==> src/rtl/wb_port_arbiter.sv <==
// Writeback arbiter for the single register-file write port: ALU vs load responses,
// with a per-register pending-load scoreboard that keeps ALU writes from overtaking older loads.
module wb_port_arbiter #(
  parameter int XLEN         = 64,
  parameter int AW           = 5,
  parameter int STARVE_LIMIT = 4
) (
  input  logic                clk,
  input  logic                rst_n,
  input  logic                alu_valid,
  output logic                alu_ready,
  input  logic [AW-1:0]       alu_rd,
  input  logic [XLEN-1:0]     alu_data,
  input  logic                lsu_valid,
  output logic                lsu_ready,
  input  logic [AW-1:0]       lsu_rd,
  input  logic [XLEN-1:0]     lsu_data,
  input  logic                iss_valid,
  input  logic [AW-1:0]       iss_rd,
  output logic [(1<<AW)-1:0]  pend,
  output logic                rf_wen,
  output logic [AW-1:0]       rf_waddr,
  output logic [XLEN-1:0]     rf_wdata
);
  localparam int NREG = 1 << AW;
  localparam int CW   = $clog2(STARVE_LIMIT + 1);

  typedef struct packed {
    logic [AW-1:0]   rd;
    logic [XLEN-1:0] data;
  } wb_req_t;

  wb_req_t         win_req;
  logic            acc;
  logic            alu_blk;
  logic            force_alu;
  logic [CW-1:0]   starve_cnt;
  logic [NREG-1:1] pend_hi;

  // x0 never has a load outstanding
  assign pend = {pend_hi, 1'b0};

  assign alu_blk   = (alu_rd != '0) && pend[alu_rd];
  assign force_alu = alu_valid && !alu_blk && (starve_cnt == CW'(STARVE_LIMIT));
  assign lsu_ready = lsu_valid && !force_alu;
  assign alu_ready = alu_valid && !alu_blk && !lsu_ready;
  assign acc       = alu_ready || lsu_ready;

  always_comb begin
    win_req = '{rd: alu_rd, data: alu_data};
    if (lsu_ready) win_req = '{rd: lsu_rd, data: lsu_data};
  end

  // A blocked ALU is waiting on ordering, not losing arbitration, so it is not counted.
  always_ff @(posedge clk or negedge rst_n) begin
    if (!rst_n)
      starve_cnt <= '0;
    else if (!alu_valid || alu_ready)
      starve_cnt <= '0;
    else if (!alu_blk && lsu_ready && (starve_cnt != CW'(STARVE_LIMIT)))
      starve_cnt <= starve_cnt + 1'b1;
  end

  always_ff @(posedge clk or negedge rst_n) begin
    if (!rst_n) begin
      rf_wen   <= 1'b0;
      rf_waddr <= '0;
      rf_wdata <= '0;
    end else begin
      rf_wen <= acc && (win_req.rd != '0);
      if (acc) begin
        rf_waddr <= win_req.rd;
        rf_wdata <= win_req.data;
      end
    end
  end

  for (genvar n = 1; n < NREG; n++) begin : g_pend
    wb_pend_cell u_cell (
      .clk   (clk),
      .rst_n (rst_n),
      .set   (iss_valid && (iss_rd == AW'(n))),
      .clr   (lsu_ready && (lsu_rd == AW'(n))),
      .q     (pend_hi[n])
    );
  end
endmodule

// One scoreboard bit: a new issue beats a same-cycle writeback clear.
module wb_pend_cell (
  input  logic clk,
  input  logic rst_n,
  input  logic set,
  input  logic clr,
  output logic q
);
  always_ff @(posedge clk or negedge rst_n) begin
    if (!rst_n)   q <= 1'b0;
    else if (set) q <= 1'b1;
    else if (clr) q <= 1'b0;
  end
endmodule

==> config.mk <==
export PLATFORM = asap7
export DESIGN_NAME = wb_port_arbiter
export DESIGN_NICKNAME = d
export VERILOG_FILES = /design/src/rtl/wb_port_arbiter.sv
export SDC_FILE = /design/constraint.sdc
export NUM_CORES = 1
export LEC_CHECK = 0
export ABC_AREA = 1
export BUFFER_PORTS_ARGS = -buffer_cell BUFx2_ASAP7_75t_R
export CORE_MARGIN = 0.75
export CORE_UTILIZATION = 45
export CORNER = TC
export DETAILED_ROUTE_END_ITERATION = 8
export GPL_TIMING_DRIVEN = 1
export PLACE_DENSITY = 0.7
export SKIP_CTS_REPAIR_TIMING = 1
export SYNTH_ARGS = -nofsm -noshare
export SYNTH_HDL_FRONTEND = slang
export SYNTH_SLANG_ARGS = --single-unit
==> constraint.sdc <==
# times in ps, capacitances in fF
create_clock -name clk -period 580 [get_ports clk]
set_clock_uncertainty 10 [all_clocks]
set_input_delay 58 -clock clk [delete_from_list [all_inputs] [get_ports clk]]
set_output_delay 58 -clock clk [all_outputs]
set_load 5 [all_outputs]
# --- Word-level counts from Yosys, hierarchy flattened ---
# Index checks and enable logic that the tools add are counted.
totals:
  regBits: 104
  out_inout_bits: 104
classes:
  addsub: 1
  order_cmp: 1
  n_eq_ne: 64
  muxes: 67
  n_reduce_logical: 110
ops:
  columns: ["operator", "n"]
  rows:
  - ["$eq 5x5->1 const B", 32]
  - ["$eq 5x4->1 const B", 16]
  - ["$logic_and 1x1->1", 70]
  - ["$mux 69", 1]
  - ["$reduce_bool 2->1", 32]
  - ["$mux 1", 63]
  - ["$eq 5x3->1 const B", 8]
  - ["$eq 5x2->1 const B", 4]
  - ["$eq 5x1->1 const B", 2]
  - ["$reduce_bool 5->1", 2]
  - ["$lt 5x6->1 const B", 1]
  - ["$mux 3", 2]
  - ["$bmux 1 s5", 1]
  - ["$logic_not 1->1", 4]
  - ["$add 3x1->3 const B", 1]
  - ["$eq 3x3->1 const B", 1]
  - ["$ne 3x3->1 const B", 1]
  - ["$logic_or 1x1->1", 2]

# --- Depth between registers and ports, before layout ---
# Gate-level depths: netlist (run 1).
depth:
  ltp_word: 12
  ltp_mapped: 15
  depth_no_buf: 13

# --- By module ---
# From an unflattened synthesis (run 1), not the netlist that was laid out.
hier_totals:
  cells_unflattened: 742
  hier_area_um2: 94.187
modules_own_cells:
  columns: ["module", "instances", "cells_each", "area_per_inst_um2", "seq_area_each_um2"]
  rows:
  - ["wb_port_arbiter", 1, 587, 74.300, 27.673]
  - ["wb_pend_cell", 31, 5, 0.642, 0.379]

# --- Worst setup path before layout (run 1) ---
# OpenSTA, ideal clock, no wires.
synth_timing:
  path_kind: "input to register"
  startpoint: "input alu_rd[1]"
  endpoint: "register rf_wen"
  setup_time_ps: 24.5
  arrival_time_ps: 334.2
  required_ps: 545.5
  path_slack_ps: 211.3
  path_stages: 15
  path_buffers: 2
  path_cell_list: "INVx2 -> BUFx5 -> OAI21x1 -> NOR2x1 -> INVx1 -> NAND2x1 -> AOI21x1 -> OAI21x1 -> NAND3x2 -> OAI21x1 -> BUFx6f -> NAND2x1 -> NAND2x1 -> NOR3x1 -> AOI21x1"
synth_between:
  elab_chain_len: 12
  word_cells_on_any_way: 15
synth_lines:
  columns: ["element", "line_no", "rtl"]
  rows:
  - ["start: declaration", "12", "input logic [AW-1:0] alu_rd,"]
  - ["parallel branches: the longest is 11 deep, another holds $mux 69", null, null]
  - ["$logic_and 1x1->1 (*)", "70", "rf_wen <= acc && (win_req.rd != '0);"]
  - ["end signal: assignment", "70", null]
  - ["end: declaration", "21", "output logic rf_wen,"]
# Mark *: on every way between the ends. The select of a mux whose other input is x is not followed.
# A chain may end at the register's enable or synchronous reset.

# --- Worst setup path in the final report (run 1) ---
layout_timing:
  startpoint: "register g_pend[25].u_cell.q"
  endpoint: "output alu_ready"
layout_between:
  elab_chain_len: 10
layout_lines:
  columns: ["element", "line_no", "rtl"]
  rows:
  - ["start: declaration", "95", "output logic q"]
  - ["start signal: assignment", "98", "if (!rst_n) q <= 1'b0;"]
  - ["start signal: assignment", "99", "else if (set) q <= 1'b1;"]
  - ["start signal: assignment", "100", "else if (clr) q <= 1'b0;"]
  - ["$bmux 1 s5 (*)", "43", "assign alu_blk = (alu_rd != '0) && pend[alu_rd];"]
  - ["$mux 1 (implied by the code) (*)", "43", null]
  - ["$logic_and 1x1->1 (*)", "43", null]
  - ["$logic_not 1->1 (*)", "44, 46", null]
  - ["$logic_and 1x1->1 (*)", "44, 46", null]
  - ["$logic_and 1x1->1", "44", "assign force_alu = alu_valid && !alu_blk && (starve_cnt == CW'(STARVE_LIMIT));"]
  - ["$logic_not 1->1", "45", "assign lsu_ready = lsu_valid && !force_alu;"]
  - ["$logic_and 1x1->1", "45", null]
  - ["$logic_not 1->1", "46", "assign alu_ready = alu_valid && !alu_blk && !lsu_ready;"]
  - ["$logic_and 1x1->1 (*)", "46", null]
  - ["end: declaration", "11", "output logic alu_ready,"]
# Every way passes the cells marked *; elsewhere a longest branch is shown, timed or not. The select of a mux whose other input is x is not followed.

==> impl_results.md, run 1 <==
- Outcome: finished, final reports clean
- Total congestion overflow: 0
- Critical path class: reg -> out
- Top_reg_cell synth: DFFASRHQNx1
- Sequential share of the synthesized area: about 40%
- Final Wtd Congestion: 0.5714
- Antenna viol nets, final: 0
- Post-route cell area: approximately 120 µm²
- CP max stage cell: DFFASRHQNx1
- Share of cells above drive strength 1: approximately two fifths
- Worst-skew pair later-pin latency: 68 ps
- Startpoint types: flip-flop
- M4 wire len: 329 µm
- First-pass GRT wire length: about 3.8 mm
- Vias in the first global route: about 7400
- Clk slew on worst S/H paths: 33 ps
- Reg power frac: a little under two fifths
- Pin count of the biggest net entering global routing: between 70 and 80
- Share of the synthesized area in the top cell type: about two fifths
- NetSw: between 200 and 300 µW
- Hold slack: between 1 and 1.5 ps
- Simple-gate portion of the synthesized area: between 20% and 30%
- Via-per-instance ratio: between 6 and 7
- Pint: roughly 360 µW
- Initial DRT Pass Iterations: 4
- Detailed Route WL: roughly 2.5 mm
- CTS Buf Count: 9
- GRT Total Usage: 11.20%
- Crit path time final: 525.7 ps
- IO Port Bufs: between 200 and 300
- Main combinational cell family by area after synthesis: simple AND/OR/NAND/NOR gates
- Crit path buffers/inverters: 3
- Yosys warning count: 1
- Syn avg cell area: between 0.1 and 0.15 µm²
- Worst-path fanout max: 74
- # fillers: 1234
- Core ar.: 213.4 µm²
- Placed Area: around 120 µm²
- Total power: roughly 630 µW
- Num rows: 54
- Cell taking the most area after synthesis: DFFASRHQNx1
- Worst Path Required: 512 ps
- Synth top area cells: DFFASRHQNx1, AND2x2, AO221x1
- Antenna fix cells: 0
- # nets final: around 1200
- Width of the die: 16.19 µm
- Xor-xnor portion of the synthesized cell area: less than 1%
- P per Cell Area: between 5000 and 6000 nW/µm²
- Synth Register Bits: approximately 100
- Detailed Place HPWL: 1.805 mm
- CTS sink count: about 100
- Final design utilization: ~56%
- Leakage power: 0.07560 µW
- Initial Util: between 40% and 50%
- Final Max Tran Viols: 0
- Area of the mapped netlist: ~97 µm²
- Final period utilization: between 90% and 100%
- Wire length on M3: 1.118 mm
- DR DRC count: 0
- Data arrival, critical path: about 460 ps
- Fmax: 1902 MHz
- Crit-path cells: INVx1 > NAND2x1 > AOI21x1 > NOR2x1 > NAND2x1 > AOI21x1 > NAND2x1 > AOI21x1 > AOI21x1 > BUFx6f > NOR2x1 > BUFx2
- Die ar.: between 200 and 300 µm²
- Setup violations, final: 0
- Most frequent cells in the layout: BUFx2, AND2x2, INVx1
- Slew HR: approximately 45%
- TritonCTS clock tree: built
- Max cap viols: 0
- Worst vdd ir: 1.737 mV
- Wl on M2: 874 µm
- DRT iter0 DRCs: ~160
- Clock power share: a little under a fifth
- Worst slew pin tran: between 150 and 200 ps
- Worst setup EP type: primary output
- Synth cell types: 32
- Hold Path Class: in -> async
- Setup TNS: 0 ps
- Area grow syn2layout: 22.71%
- Syn Inst Count: 750
- Top Ports: between 200 and 300
- Worst path most repeated cell: AOI21x1
- Adder-Cell Fraction of Synth Area: 0%
- Via count: 7928
- CTS root buf: BUFx4
- Switching portion of total power: 42.04%
- Wire per inst: around 2.1 µm
- RSZ-0062 raised after global routing: false
- CP delay by family, top: simple AND/OR/NAND/NOR gates
- Final hold violation count: 0
- Die Ht: roughly 16 µm
- H-tree Lvls: 3
- Combinational power share: between 40% and 50%
- CTS Buffer Depth: 2
- Complex-gate fraction of the synthesized area: between 10% and 20%
- Most common cell after layout, fill and taps aside: BUFx2
- Max incr delay on CP: 60 ps
- Ys async rst share: 100.0%
-- routing by layer --
layer	vias up	track usage [%]	share of wire, %
M7	-	0	0
M5	0	3.757	5.3
M1	2922	-	-
M6	0	0	0
M2	4158	27.13	36
M4	162	3.585	13
M3	686	20.90	46
-- worst paths after layout --
| check | from | slack (ps) | to | cells after the start |
|---|---|---|---|---|
| worst min-delay path | rst_n | 1 | rf_wdata[32] | 2 |
| min in group clk | lsu_data[48] | 6 | rf_wdata[48] | 2 |
| max in group asynchronous | rst_n | 434 | rf_wdata[51] | 3 |
| worst max register to register | g_pend[25].u_cell.q | 157 | rf_wdata[50] | 13 |
| worst min register to register | g_pend[16].u_cell.q | 47 | g_pend[16].u_cell.q | 1 |
| worst max-delay path | g_pend[25].u_cell.q | 54 | alu_ready | 12 |
-- stage by stage --
| step | setup WS [ps] | cells |
|---|---|---|
| floorplan | 211.3 | 853 |
| global placement | 84.53 | 1137 |
| detailed placement | 78.94 | 1137 |
| CTS | 74.30 | 1153 |
| global route | 35.66 | 1159 |
| finish | 54.32 | 1159 |
-- synth_stat cells (all sizes together) (2+ instances only) --
cell and count:
OAI21 31, NOR2 29, OR5 10, AND2 130, AND5 14, DFFASRHQN 104, XOR2 2, AO221 64
NAND2 59, BUF 80, OR2 6, AO21 29, NAND3 3, AND4 7, OR3 15, AOI21 25
AND3 10, INV 128
-- final cells by class --
type	instances	area (µm²)	area share, %
tap	108	3.149	2.643
sequential	104	39.42	33.09
tie	105	4.593	3.855
inverter	128	5.715	4.797
multi-input combinational	436	44.95	37.73
clock buffer	10	1.123	0.9424
clock inverter	6	0.8019	0.6731
timing repair buffer	262	19.38	16.26
-- cell families after synthesis --
kind of cell | Yosys count
AO/OA/AOI/OAI | 150
XOR/XNOR | 2
buffers and inverters | 208
flip-flops | 104
other | 2
AND/OR/NAND/NOR | 284
-- state kept, by name, summed over array words and instances, names as in the netlist --
signal / flops
starve_cnt: 3
rf_wen: 1
g_pend.u_cell.q: 31
rf_waddr: 5
rf_wdata: 64
-- power groups by stage --
stage	Clock [µW]	Sequential, µW	Combinational, µW
finish	119	235	276
global placement	0	241	274
floorplan	0	239	218
detailed placement	0	241	274
CTS	121	235	275
global route	127	237	288
Power figures use the tool's default switching activity.
==> run 2, diff against run 1 <==
==> constraint.sdc (replaced) <==
# times in ps, capacitances in fF
create_clock -name clk -period 580 [get_ports clk]
set_clock_uncertainty 10 [all_clocks]
set_input_delay 0 -clock clk [delete_from_list [all_inputs] [get_ports clk]]
set_output_delay 0 -clock clk [all_outputs]
set_load 5 [all_outputs]
==> run 2 against run 1 <==
Effect of this change:
- the flow now finishes with violations (negative hold slack)
- final cell count rose by 19%
- sequential share of layout area is 4.0 points lower
- register-to-register slack worse by 52 ps
- first-iteration DRC count shrank 12%
- clock power shrank 3%
- global-route usage about the same
- critical endpoint unchanged
==> impl_results.md, run 2 (synthesis results as in run 1) <==
- Outcome: complete, but fails checks
- Failing checks: negative hold slack
- Leakage power: 0.09152 µW
- Regs by FF count: rf_wdata: 64 flops, g_pend.u_cell.q: 31 flops, rf_waddr: 5 flops
- Antenna fix cells: 0
- Setup TNS: 0 ps
- Most frequent cells in the layout: BUFx2, AND2x2, INVx1
- Clk slew on worst S/H paths: 32 ps
- Worst slew pin tran: 204.0 ps
- Fmax: about 2000 MHz
- NetSw: around 280 µW
- Initial DRT Pass Iterations: 3
- Final WS setup: approximately 84 ps
- Pint: between 300 and 400 µW
- CTS sink count: 104
- Share of cells above drive strength 1: about half
- Max incr delay on CP: a little over 80 ps
- Dpl ws: roughly 110 ps
- CTS Buffer Depth: 2
- Max reg flops: between 60 and 70
- Hold slack: -41.26 ps
- Slew HR: between 30% and 40%
- Vias in the first global route: approximately 7100
- CP max stage cell: BUFx3
- Combinational power share: between 40% and 50%
- Total congestion overflow: 0
- RSZ-0062 raised after global routing: false
- Max cap viols: 0
- Worst vdd ir: approximately 1.7 mV
- FF-to-FF setup slack: ~110 ps
- Detailed Route WL: 2.765 mm
- Final Wtd Congestion: 0.5781
- Via-per-instance ratio: approximately 6.5
- Wl on M2: 910 µm
- GRT Total Usage: 11.19%
- CTS Buf Count: 9
- Worst Hold Launch: lsu_data[17]
- M4 wire len: ~380 µm
- Reg-to-reg startpoint: g_pend[25].u_cell.q
- Hold Path Cell Cnt: 3
- Clock power share: around 17%
- IO Port Bufs: 250
- Final period utilization: a little under nine tenths
- Core ar.: around 210 µm²
- DRT iter0 DRCs: around 150
- Switching portion of total power: a little over two fifths
- Worst-skew pair later-pin latency: about 69 ps
- Hold Path Class: in -> reg
- Final design utilization: between 60% and 70%
- Worst setup EP type: primary output
- Wire per inst: ~2 µm
- CTS root buf: BUFx4
- Num rows: 54
- Critical path class: reg -> out
- Die ar.: approximately 260 µm²
- Startpoint types: flip-flop
- Width of the die: between 15 and 20 µm
- Detailed Place HPWL: 1.805 mm
- Top Ports: ~250
- Area grow syn2layout: 39.68%
- Largest reg by FF count: rf_wdata
- Final Max Tran Viols: 0
- Worst-path fanout max: 74
- Final hold violation count: ~100
- H-tree Lvls: 3
- Reg power frac: 35.5%
- Die Ht: 16.19 µm
- Data arrival, critical path: 486 ps
- Crit-path cells: INVx1 > NAND2x1 > AOI21x1 > NOR2x1 > NAND2x1 > AOI21x1 > NAND2x1 > AOI21x1 > AOI21x1 > BUFx3 > NOR2x1 > BUFx2
- Crit path buffers/inverters: 3
- First-pass GRT wire length: around 3.7 mm
- Worst Path Required: 570 ps
- Most common cell after layout, fill and taps aside: BUFx2
- TritonCTS clock tree: built
- DR DRC count: 0
- # nets final: 1421
- Crit path time final: 496.4 ps
- Worst R2R Path Depth: 14
- Worst path most repeated cell: AOI21x1
- Setup violations, final: 0
- Hold endpoint: rf_wdata[17]
- Via count: between 9000 and 10000
- CP delay by family, top: buffers and inverters
- Antenna viol nets, final: 0
- Initial Util: between 40% and 50%
- Wire length on M3: 1.339 mm
- Pin count of the biggest net entering global routing: 75
- P per Cell Area: ~5000 nW/µm²
- RR Endpoint: rf_wdata[55]
[run 2: cell count changes in the layout (fill, tap and decap cells not counted), sizes merged]
cell     previous run  this run
INV               133       132
CKINVDC             1         2
BUF               272       498
[run 2: layout make-up]
class / count / area (µm²)
fillers: 1134 / 77.76
repair buffers: 489 / 35.81
tie cells: 105 / 4.593
multi-input cells: 436 / 44.95
flip-flops and latches: 104 / 39.42
inverters: 128 / 5.715
clock buffers: 9 / 0.9185
clock inverters: 6 / 1.050
well taps: 108 / 3.149
[run 2: worst min-delay path, delay by kind of cell]
family,cells,cell delay (ps)
compound gates,1,22
simple gates,1,18
buf+inv,1,15
[run 2: per-stage QoR]
step | area (µm²) | std cells | power, µW
after global routing | 135.6 | 1385 | 685.4
after CTS | 118.6 | 1152 | 626.3
after global placement | 116.7 | 1137 | 514.7
after detailed placement | 116.7 | 1137 | 515.7
final | 135.6 | 1385 | 662.8
after floorplan | 101.6 | 853 | 457.1
[run 2: worst max-delay path by stage]
stage,slack [ps],start,endpoint,depth (start not counted)
global route,63,g_pend[25].u_cell.q,alu_ready,12
finish,84,g_pend[25].u_cell.q,alu_ready,12
detailed placement,111,alu_rd[0],rf_wen,15
global placement,117,alu_rd[0],rf_wen,14
floorplan,235,g_pend[25].u_cell.q,rf_wen,14
CTS,84,g_pend[25].u_cell.q,alu_ready,12
[run 2: metal layers]
layer	vias up	part of all wire (%)	GRT usage, %
M1	3375	-	-
M3	737	48	20.71
M2	4771	33	27.22
M6	0	0	0
M4	146	14	3.525
M5	0	4.8	3.929
M7	-	0	0
[run 2: power groups by stage]
stage	logic (µW)	clock network [µW]	registers [µW]
2_1_floorplan	218	0	239
3_3_place_gp	274	0	241
3_5_place_dp	275	0	241
4_1_cts	275	116	235
5_1_grt	326	122	237
6_report	312	115	235
